`src/rtl/alu_pkg.sv`:
```
// ---------------------------------------------------------------------------
// alu_pkg
// Definitions shared by the 8-bit ALU and its command sequencer:
//   - 4-bit opcode encodings (OP_ADD .. OP_LOAD)
//   - op_has_result(): 1 when an opcode updates the ALU result Y
//   - seq_state_t: state encoding of the alu_op_sequencer FSM
// ---------------------------------------------------------------------------
package alu_pkg;

  localparam logic [3:0] OP_ADD   = 4'h0;
  localparam logic [3:0] OP_SUB   = 4'h1;
  localparam logic [3:0] OP_AND   = 4'h2;
  localparam logic [3:0] OP_OR    = 4'h3;
  localparam logic [3:0] OP_XOR   = 4'h4;
  localparam logic [3:0] OP_SHL   = 4'h5;
  localparam logic [3:0] OP_SHR   = 4'h6;
  localparam logic [3:0] OP_ROL   = 4'h7;
  localparam logic [3:0] OP_ROR   = 4'h8;
  localparam logic [3:0] OP_INC   = 4'h9;
  localparam logic [3:0] OP_DEC   = 4'hA;
  localparam logic [3:0] OP_NOT   = 4'hB;
  localparam logic [3:0] OP_NEG   = 4'hC;
  localparam logic [3:0] OP_STORE = 4'hD;
  localparam logic [3:0] OP_SWAP  = 4'hE;
  localparam logic [3:0] OP_LOAD  = 4'hF;

  // Width of one program word: {opcode[11:8], operand[7:0]}
  localparam int PROG_W = 12;

  typedef enum logic [2:0] {
    SEQ_IDLE    = 3'd0,
    SEQ_ISSUE   = 3'd1,
    SEQ_WAIT    = 3'd2,
    SEQ_CAPTURE = 3'd3,
    SEQ_DONE    = 3'd4
  } seq_state_t;

  // Register-move opcodes (STORE/SWAP/LOAD) sit at the top of the map and
  // leave nothing worth capturing; everything up to NEG produces a Y.
  function automatic logic op_has_result(input logic [3:0] op);
    return (op <= OP_NEG);
  endfunction

endpackage

```
`src/rtl/seq_prog_mem.sv`:
```
// ---------------------------------------------------------------------------
// seq_prog_mem
// DEPTH x DW program register file: synchronous write, asynchronous read.
// Contents are deliberately not reset.
// Ports:
//   i_clk     clock (write on rising edge)
//   i_we      write enable
//   i_waddr   write address
//   i_wdata   write data
//   i_raddr   read address
//   o_rdata   read data (combinational)
// ---------------------------------------------------------------------------
module seq_prog_mem #(
  parameter int DEPTH = 8,
  parameter int AW    = 3,
  parameter int DW    = 12
) (
  input  logic          i_clk,
  input  logic          i_we,
  input  logic [AW-1:0] i_waddr,
  input  logic [DW-1:0] i_wdata,
  input  logic [AW-1:0] i_raddr,
  output logic [DW-1:0] o_rdata
);

  logic [DW-1:0] r_mem [DEPTH];

  always_ff @(posedge i_clk) begin
    if (i_we) begin
      r_mem[i_waddr] <= i_wdata;
    end
  end

  assign o_rdata = r_mem[i_raddr];

endmodule

```
`src/rtl/alu_op_sequencer.sv`:
```
// ---------------------------------------------------------------------------
// alu_op_sequencer
// Command initiator for the 8-bit ALU. Holds a program of {opcode, operand}
// steps, issues them one per ALU transaction on sel/data/enable, waits the
// ALU latency, and captures Y for result-producing opcodes.
//
// Handshake with the ALU: o_alu_enable is high for exactly one cycle per
// step, with o_sel_out/o_data_out stable during that cycle and held until
// the next issue; i_alu_y is assumed valid ALU_LAT cycles after the rising
// edge that sampled the enable, and is captured on the edge ending WAIT.
//
// Ports:
//   i_clk, i_rst_n        clock, asynchronous active-low reset
//   i_prog_we/addr/data   program write port (ignored while busy)
//   i_length              steps to run (1..DEPTH), sampled on start
//   i_start, i_abort      run control
//   o_sel_out, o_data_out ALU selector / data_in
//   o_alu_enable          ALU enable, one cycle per step
//   i_alu_y               ALU result
//   o_result              last captured Y
//   o_result_valid        one-cycle pulse when o_result updates
//   o_step                index of the step currently / last issued
//   o_busy, o_done        run status; done pulses once per complete run
//   o_prog_err            sticky misuse flag, cleared by a valid start
//   o_state               FSM state (debug)
// ---------------------------------------------------------------------------
module alu_op_sequencer
  import alu_pkg::*;
#(
  parameter int DEPTH   = 8,
  parameter int AW      = 3,
  parameter int ALU_LAT = 1
) (
  input  logic          i_clk,
  input  logic          i_rst_n,
  input  logic          i_prog_we,
  input  logic [AW-1:0] i_prog_addr,
  input  logic [11:0]   i_prog_data,
  input  logic [AW:0]   i_length,
  input  logic          i_start,
  input  logic          i_abort,
  output logic [3:0]    o_sel_out,
  output logic [7:0]    o_data_out,
  output logic          o_alu_enable,
  input  logic [7:0]    i_alu_y,
  output logic [7:0]    o_result,
  output logic          o_result_valid,
  output logic [AW-1:0] o_step,
  output logic          o_busy,
  output logic          o_done,
  output logic          o_prog_err,
  output logic [2:0]    o_state
);

  localparam logic [2:0]  LAT_M1  = 3'(ALU_LAT - 1);
  localparam logic [AW:0] DEPTH_L = (AW+1)'(DEPTH);

  seq_state_t        r_state;
  seq_state_t        w_state_nxt;
  logic [AW-1:0]     r_step;
  logic [AW:0]       r_len;
  logic [2:0]        r_wait_cnt;
  logic [3:0]        r_sel;
  logic [7:0]        r_data;
  logic [7:0]        r_result;
  logic              r_prog_err;

  logic              w_busy;
  logic              w_len_ok;
  logic              w_start_go;
  logic              w_mem_we;
  logic              w_last;
  logic              w_wait_end;
  logic              w_capture_op;
  logic [AW-1:0]     w_rd_addr;
  logic [PROG_W-1:0] w_mem_rdata;
  logic [PROG_W-1:0] w_fetch;

  // ---------------------------------------------------------------------
  // Program memory
  // ---------------------------------------------------------------------
  assign w_mem_we = i_prog_we && !w_busy;

  // The next word to issue: entry 0 when launching from IDLE, else step+1.
  // At step DEPTH-1 this wraps to 0, but then w_last is set and nothing is
  // issued from the wrapped address.
  assign w_rd_addr = (r_state == SEQ_IDLE) ? '0 : (r_step + 1'b1);

  seq_prog_mem #(
    .DEPTH (DEPTH),
    .AW    (AW),
    .DW    (PROG_W)
  ) u_prog_mem (
    .i_clk   (i_clk),
    .i_we    (w_mem_we),
    .i_waddr (i_prog_addr),
    .i_wdata (i_prog_data),
    .i_raddr (w_rd_addr),
    .o_rdata (w_mem_rdata)
  );

  // A write landing in the same cycle as the fetch (start + prog_we to
  // entry 0) must be seen by the first issue, so forward it.
  assign w_fetch = (w_mem_we && (i_prog_addr == w_rd_addr)) ? i_prog_data
                                                           : w_mem_rdata;

  // ---------------------------------------------------------------------
  // Control decode
  // ---------------------------------------------------------------------
  assign w_busy       = (r_state == SEQ_ISSUE) || (r_state == SEQ_WAIT) ||
                        (r_state == SEQ_CAPTURE);
  assign w_len_ok     = (i_length != '0) && (i_length <= DEPTH_L);
  assign w_start_go   = (r_state == SEQ_IDLE) && i_start && w_len_ok;
  assign w_last       = ({1'b0, r_step} == (r_len - 1'b1));
  assign w_wait_end   = (r_wait_cnt == LAT_M1);
  assign w_capture_op = op_has_result(r_sel);

  always_comb begin
    w_state_nxt = r_state;
    unique case (r_state)
      SEQ_IDLE: begin
        if (w_start_go) begin
          w_state_nxt = SEQ_ISSUE;
        end
      end
      SEQ_ISSUE: begin
        w_state_nxt = SEQ_WAIT;
      end
      SEQ_WAIT: begin
        if (w_wait_end) begin
          if (w_capture_op) begin
            w_state_nxt = SEQ_CAPTURE;
          end else if (w_last) begin
            w_state_nxt = SEQ_DONE;
          end else begin
            w_state_nxt = SEQ_ISSUE;
          end
        end
      end
      SEQ_CAPTURE: begin
        w_state_nxt = w_last ? SEQ_DONE : SEQ_ISSUE;
      end
      SEQ_DONE: begin
        w_state_nxt = SEQ_IDLE;
      end
      default: begin
        w_state_nxt = SEQ_IDLE;
      end
    endcase
    // Abort overrides every other transition out of a non-IDLE state,
    // which also keeps DONE and CAPTURE from ever being entered.
    if (i_abort && (r_state != SEQ_IDLE)) begin
      w_state_nxt = SEQ_IDLE;
    end
  end

  // ---------------------------------------------------------------------
  // State and datapath registers
  // ---------------------------------------------------------------------
  always_ff @(posedge i_clk or negedge i_rst_n) begin
    if (!i_rst_n) begin
      r_state <= SEQ_IDLE;
    end else begin
      r_state <= w_state_nxt;
    end
  end

  // WAIT counter: zero everywhere except while counting inside WAIT.
  always_ff @(posedge i_clk or negedge i_rst_n) begin
    if (!i_rst_n) begin
      r_wait_cnt <= '0;
    end else if (r_state == SEQ_WAIT) begin
      r_wait_cnt <= r_wait_cnt + 3'd1;
    end else begin
      r_wait_cnt <= '0;
    end
  end

  // Step advances on the edge entering each ISSUE after the first, so it
  // names the step on the bus during ISSUE and keeps it afterwards.
  always_ff @(posedge i_clk or negedge i_rst_n) begin
    if (!i_rst_n) begin
      r_step <= '0;
      r_len  <= '0;
    end else if (w_start_go) begin
      r_step <= '0;
      r_len  <= i_length;
    end else if (w_state_nxt == SEQ_ISSUE) begin
      r_step <= r_step + 1'b1;
    end
  end

  // Selector/data are loaded only when an issue is about to happen and are
  // otherwise held, so the ALU bus stays stable between issues.
  always_ff @(posedge i_clk or negedge i_rst_n) begin
    if (!i_rst_n) begin
      r_sel  <= '0;
      r_data <= '0;
    end else if (w_state_nxt == SEQ_ISSUE) begin
      r_sel  <= w_fetch[11:8];
      r_data <= w_fetch[7:0];
    end
  end

  always_ff @(posedge i_clk or negedge i_rst_n) begin
    if (!i_rst_n) begin
      r_result <= '0;
    end else if (w_state_nxt == SEQ_CAPTURE) begin
      r_result <= i_alu_y;
    end
  end

  // Misuse while busy always flags. From IDLE a start re-arms the flag
  // according to its length: a good run clears it, a bad length sets it.
  always_ff @(posedge i_clk or negedge i_rst_n) begin
    if (!i_rst_n) begin
      r_prog_err <= 1'b0;
    end else if (w_busy && (i_start || i_prog_we)) begin
      r_prog_err <= 1'b1;
    end else if ((r_state == SEQ_IDLE) && i_start) begin
      r_prog_err <= !w_len_ok;
    end
  end

  // ---------------------------------------------------------------------
  // Outputs: single-bit strobes decode straight from the state register so
  // they fall to 0 the instant reset asserts.
  // ---------------------------------------------------------------------
  assign o_sel_out      = r_sel;
  assign o_data_out     = r_data;
  assign o_alu_enable   = (r_state == SEQ_ISSUE);
  assign o_result       = r_result;
  assign o_result_valid = (r_state == SEQ_CAPTURE);
  assign o_step         = r_step;
  assign o_busy         = w_busy;
  assign o_done         = (r_state == SEQ_DONE);
  assign o_prog_err     = r_prog_err;
  assign o_state        = r_state;

endmodule

```
`config.mk`:
```
export PLATFORM = ihp-sg13g2
export DESIGN_NAME = alu_op_sequencer
export DESIGN_NICKNAME = d
export VERILOG_FILES = /design/src/rtl/alu_pkg.sv /design/src/rtl/seq_prog_mem.sv /design/src/rtl/alu_op_sequencer.sv
export SDC_FILE = /design/constraint.sdc
export NUM_CORES = 1
export LEC_CHECK = 0
export ABC_AREA = 1
export BUFFER_PORTS_ARGS = -buffer_cell sg13g2_buf_4
export CAP_MARGIN = 10
export CORE_UTILIZATION = 50
export DETAILED_ROUTE_END_ITERATION = 6
export PLACE_DENSITY_LB_ADDON = 0.25
export SYNTH_ARGS = -nofsm -noshare
export SYNTH_HDL_FRONTEND = slang
export SYNTH_SLANG_ARGS = --single-unit
```
`constraint.sdc`:
```
create_clock -name i_clk -period 1.3 [get_ports i_clk]
set_input_delay 0.195 -clock i_clk [delete_from_list [all_inputs] [get_ports i_clk]]
set_output_delay 0.195 -clock i_clk [all_outputs]
set_load 0.1 [all_outputs]
```
==> impl_metrics.csv <==
group,metric,value,unit
status,status,"finished with violations",
status,violations,"max-fanout violations, negative setup slack",
global_routing,grt_pass1_vias,6017,
clock_tree,cts.sink_count,130,
clock_tree,cts.path.max_buffers,3,
finish,seqCellArea,6380,um^2
finish,multi_input_area,5050,um^2
sta,finalHoldViolCount,0,
worst_setup_path,critPathMaxFanout,6,
place,dp_hpwl,18600,um
die,dieArea,35700,um^2
logic_synthesis,synthXorXnorAreaFrac,0.980,%
logic_synthesis,synth_cell_types,24,
drt,wire_per_inst,23.7,um
finish,n_antenna_cell,0,
pwr,power,22.1,mW
global_routing,antenna_found_initial,0,
pwr,leakage,547,nW
run,maxCapViolCount,0,
logic_synthesis,yosys_register_bits,130,
sta,rsz0062_at_grt,"yes",
logic_synthesis,ys_seq_area_share,53.7,%
sta,maxSlewHeadroom,90.5,%
clock_tree,insertion_delay,0.38,ns
place,gp_congestion,0.511,
sta,slew_violations,0,
worst_setup_path,crit_slowest_cell,"dfrbpq_2",
finish,nets,1128,
drt,avgViaCountPerCell,5.50,
clock_tree,cts_tree,"done",
logic_synthesis,synth_comb_area_leader,"simple AND/OR/NAND/NOR gates",
worst_setup_path,worstPathCellList,"nor2_2 > nand2_2 > nand2_2 > buf_2 > xnor2_1 > buf_1 > nand2_2 > buf_8 > buf_1 > nor2_2 > nor2_2 > a21oi_2",
logic_synthesis,synthTopCellsByArea,"dfrbpq_1, nand2_1, o21ai_1",
clock_tree,tritoncts.num_buffers,49,
worst_setup_path,criticalPathCategory,"reg2reg",
pwr,powerDensity,1320,nW/um^2
pwr,ir_drop,0.0267,V
die,coreArea,23200,um^2
logic_synthesis,synthSimpleGateAreaFrac,24.5,%
finish,stdcell_count,1097,
logic_synthesis,ys.flop_type,"dfrbpq_1",
die,dieWidth,189,um
sta,finalCriticalPeriod,1.36,ns
drt,first_pass_iters,4,
worst_setup_path,critPathMaxStageDelay,0.20,ns
die,initial_core_util,51.0,%
finish,utilization,72.3,%
die,io_pins,63,
finish,fill_cells,1057,
min_path,hp-class,"in2reg",
worst_setup_path,worst-r2r-cell-count,12,
clock_tree,clk_pin_slew_worst_paths,0.03,ns
worst_setup_path,required,1.55,ns
sta,skew,0.0164,ns
sta,final.setup.tns,-0.237,ns
logic_synthesis,synth_top_area_cell,"dfrbpq_1",
min_path,min_delay_path_depth,3,
drt,drtIter0Drc,285,
logic_synthesis,syn_inst,782,
drt,drc_errors,0,
worst_setup_path,critPathCaptureType,"register",
sta,final.setup.worst_slack,-0.0604,ns
drt,via_count,6032,
drt,drt-total-wl,26000,um
finish,syn2layout_area_growth,41.6,%
logic_synthesis,syn_area,11900,um^2
place,placed_cells,1006,
logic_synthesis,synth-compound-area-share,13.0,%
logic_synthesis,ys_warn_count,1,
clock_tree,cts_htree_levels,5,
sta,setup_viol,12,
die,die_h,189,um
worst_setup_path,crit_arrival,1.61,ns
logic_synthesis,synth.most_common_cell,"nand2_1",
die,n_tap_cell,0,
finish,drive_gt1_share,28.9,%
global_routing,overflow,0,
sta,tightest_slew,0.238,ns
sta,drv_fanout,1,
logic_synthesis,avgSynthCellArea,15.2,um^2
clock_tree,root_buffer,"buf_8",
logic_synthesis,synth_commonest_cells,"nand2_1, dfrbpq_1, o21ai_1",
global_routing,grt_max_degree,17,
logic_synthesis,synth_top_area_share,53.7,%
drt,ant_nets,0,
global_routing,grt_first_pass_wirelength,39500,um
global_routing,grt_use_total,9.66,%
place,post-place-ws,-0.0720,ns
sta,clock.fmax,0.735,GHz
sta,finalCritPeriodShare,105,%
place,portBuffers,62,
die,rows,40,
worst_setup_path,cp-start-kind,"register",
logic_synthesis,synthMuxAreaShare,1.22,%
## path summary, 6_finish.rpt
kind	to	start	slack (ns)
worst max-delay path	o_sel_out[0]$_DFFE_PN0P_	o_state[0]$_DFF_PN0_	-0.06
worst min-delay path	r_len[3]$_DFFE_PN0P_	i_length[3]	0.03
worst max register to register	o_sel_out[0]$_DFFE_PN0P_	o_state[0]$_DFF_PN0_	-0.06
worst min register to register	r_wait_cnt[0]$_DFF_PN0_	r_wait_cnt[0]$_DFF_PN0_	0.26
max in group asynchronous	o_state[2]$_DFF_PN0_	i_rst_n	0.94
min in group asynchronous	r_wait_cnt[1]$_DFF_PN0_	i_rst_n	0.05
## where the power goes
group | switching, mW | internal [mW]
clock | 1.47 | 3.65
sequential | 0.867 | 8.18
combinational | 4.69 | 3.23
## timing repair
action | 4_1_cts | 5_1_grt
hold buffers | 9 | 0
endpoints found under the setup margin | 80 | 107
hold endpoints to repair | 9 | 0
gates resized for setup | 11 | 61
setup buffers | 5 | 25
pin swaps | 2 | 21
## cells by family (layout without fill, tap and decap cells)
| kind of cell | Yosys count | in the layout |
|---|---|---|
| AOI/OAI and AO/OA | 166 | 166 |
| muxes | 8 | 8 |
| buffers and inverters | 100 | 320 |
| other | 1 | 96 |
| and+or+nand+nor | 369 | 369 |
| xor gates and xnor gates | 8 | 8 |
| DFF | 130 | 130 |
## state kept, by name (all words and copies together) (netlist names)
name              flops
o_sel_out             4
o_step                3
o_prog_err            1
r_len                 4
u_prog_mem.r_mem     96
o_result              8
o_data_out            8
r_wait_cnt            3
o_state               3
## cells in the final DEF, fill, tap and decap left out
| cell | netlist | routed |
|---|---|---|
| nand2_1 | 229 | 160 |
| dfrbpq_1 | 130 | 124 |
| o21ai_1 | 119 | 119 |
| tiehi | 1 | 96 |
| nand2_2 | 16 | 85 |
| buf_4 | 3 | 76 |
| buf_1 | 20 | 71 |
| buf_8 | 6 | 66 |
| inv_1 | 57 | 54 |
| a21oi_1 | 40 | 38 |
| nor2_1 | 49 | 35 |
| nand3_1 | 33 | 33 |
| nor2_2 | 10 | 24 |
| buf_2 | 13 | 20 |
| buf_16 | 0 | 18 |
| nand2b_1 | 11 | 11 |
| nor2b_1 | 14 | 10 |
| a21oi_2 | 7 | 9 |
| dlygate4sd3_1 | 0 | 9 |
| mux2_1 | 8 | 8 |
| dfrbpq_2 | 0 | 6 |
| inv_2 | 0 | 5 |
| xnor2_1 | 5 | 5 |
| nor2b_2 | 0 | 4 |
| nor3_2 | 1 | 3 |
| xor2_1 | 3 | 3 |
| nor3_1 | 5 | 3 |
| inv_4 | 1 | 1 |
| nand3b_1 | 1 | 1 |
## worst max-delay path: cells and delay by family (launching register included)
kind                   cells  cell delay, ns
buffers and inverters      4            0.37
flip-flops                 1            0.20
AND/OR/NAND/NOR            6            0.50
XOR/XNOR                   1            0.11
AO/OA/AOI/OAI              1            0.05
## routing by layer
metal / track usage (%) / vias up / routed length (um)
Metal5: 0 / - / 0
Metal4: 0 / 0 / 1000
Metal3: 15.7 / 144 / 11500
Metal2: 23.8 / 2726 / 13500
Metal1: - / 3162 / -
## per-stage QoR
stage | hold WS [ns] | cell area (um^2)
3_5_place_dp | 0.262 | 14500
2_1_floorplan | 0.244 | 13100
6_report | 0.0317 | 16800
3_3_place_gp | 0.262 | 14500
5_1_grt | 0.0139 | 16800
4_1_cts | 0.000274 | 16200
## layout make-up
type	count	share of cell area (%)
Sequential cell	130	38.0
Multi-Input combinational cell	551	30.1
Timing Repair Buffer	210	16.7
Clock buffer	50	9.00
Tie cell	96	4.15
Inverter	58	1.97
Clock inverter	2	0.0649
Power figures use the tool's default switching activity.
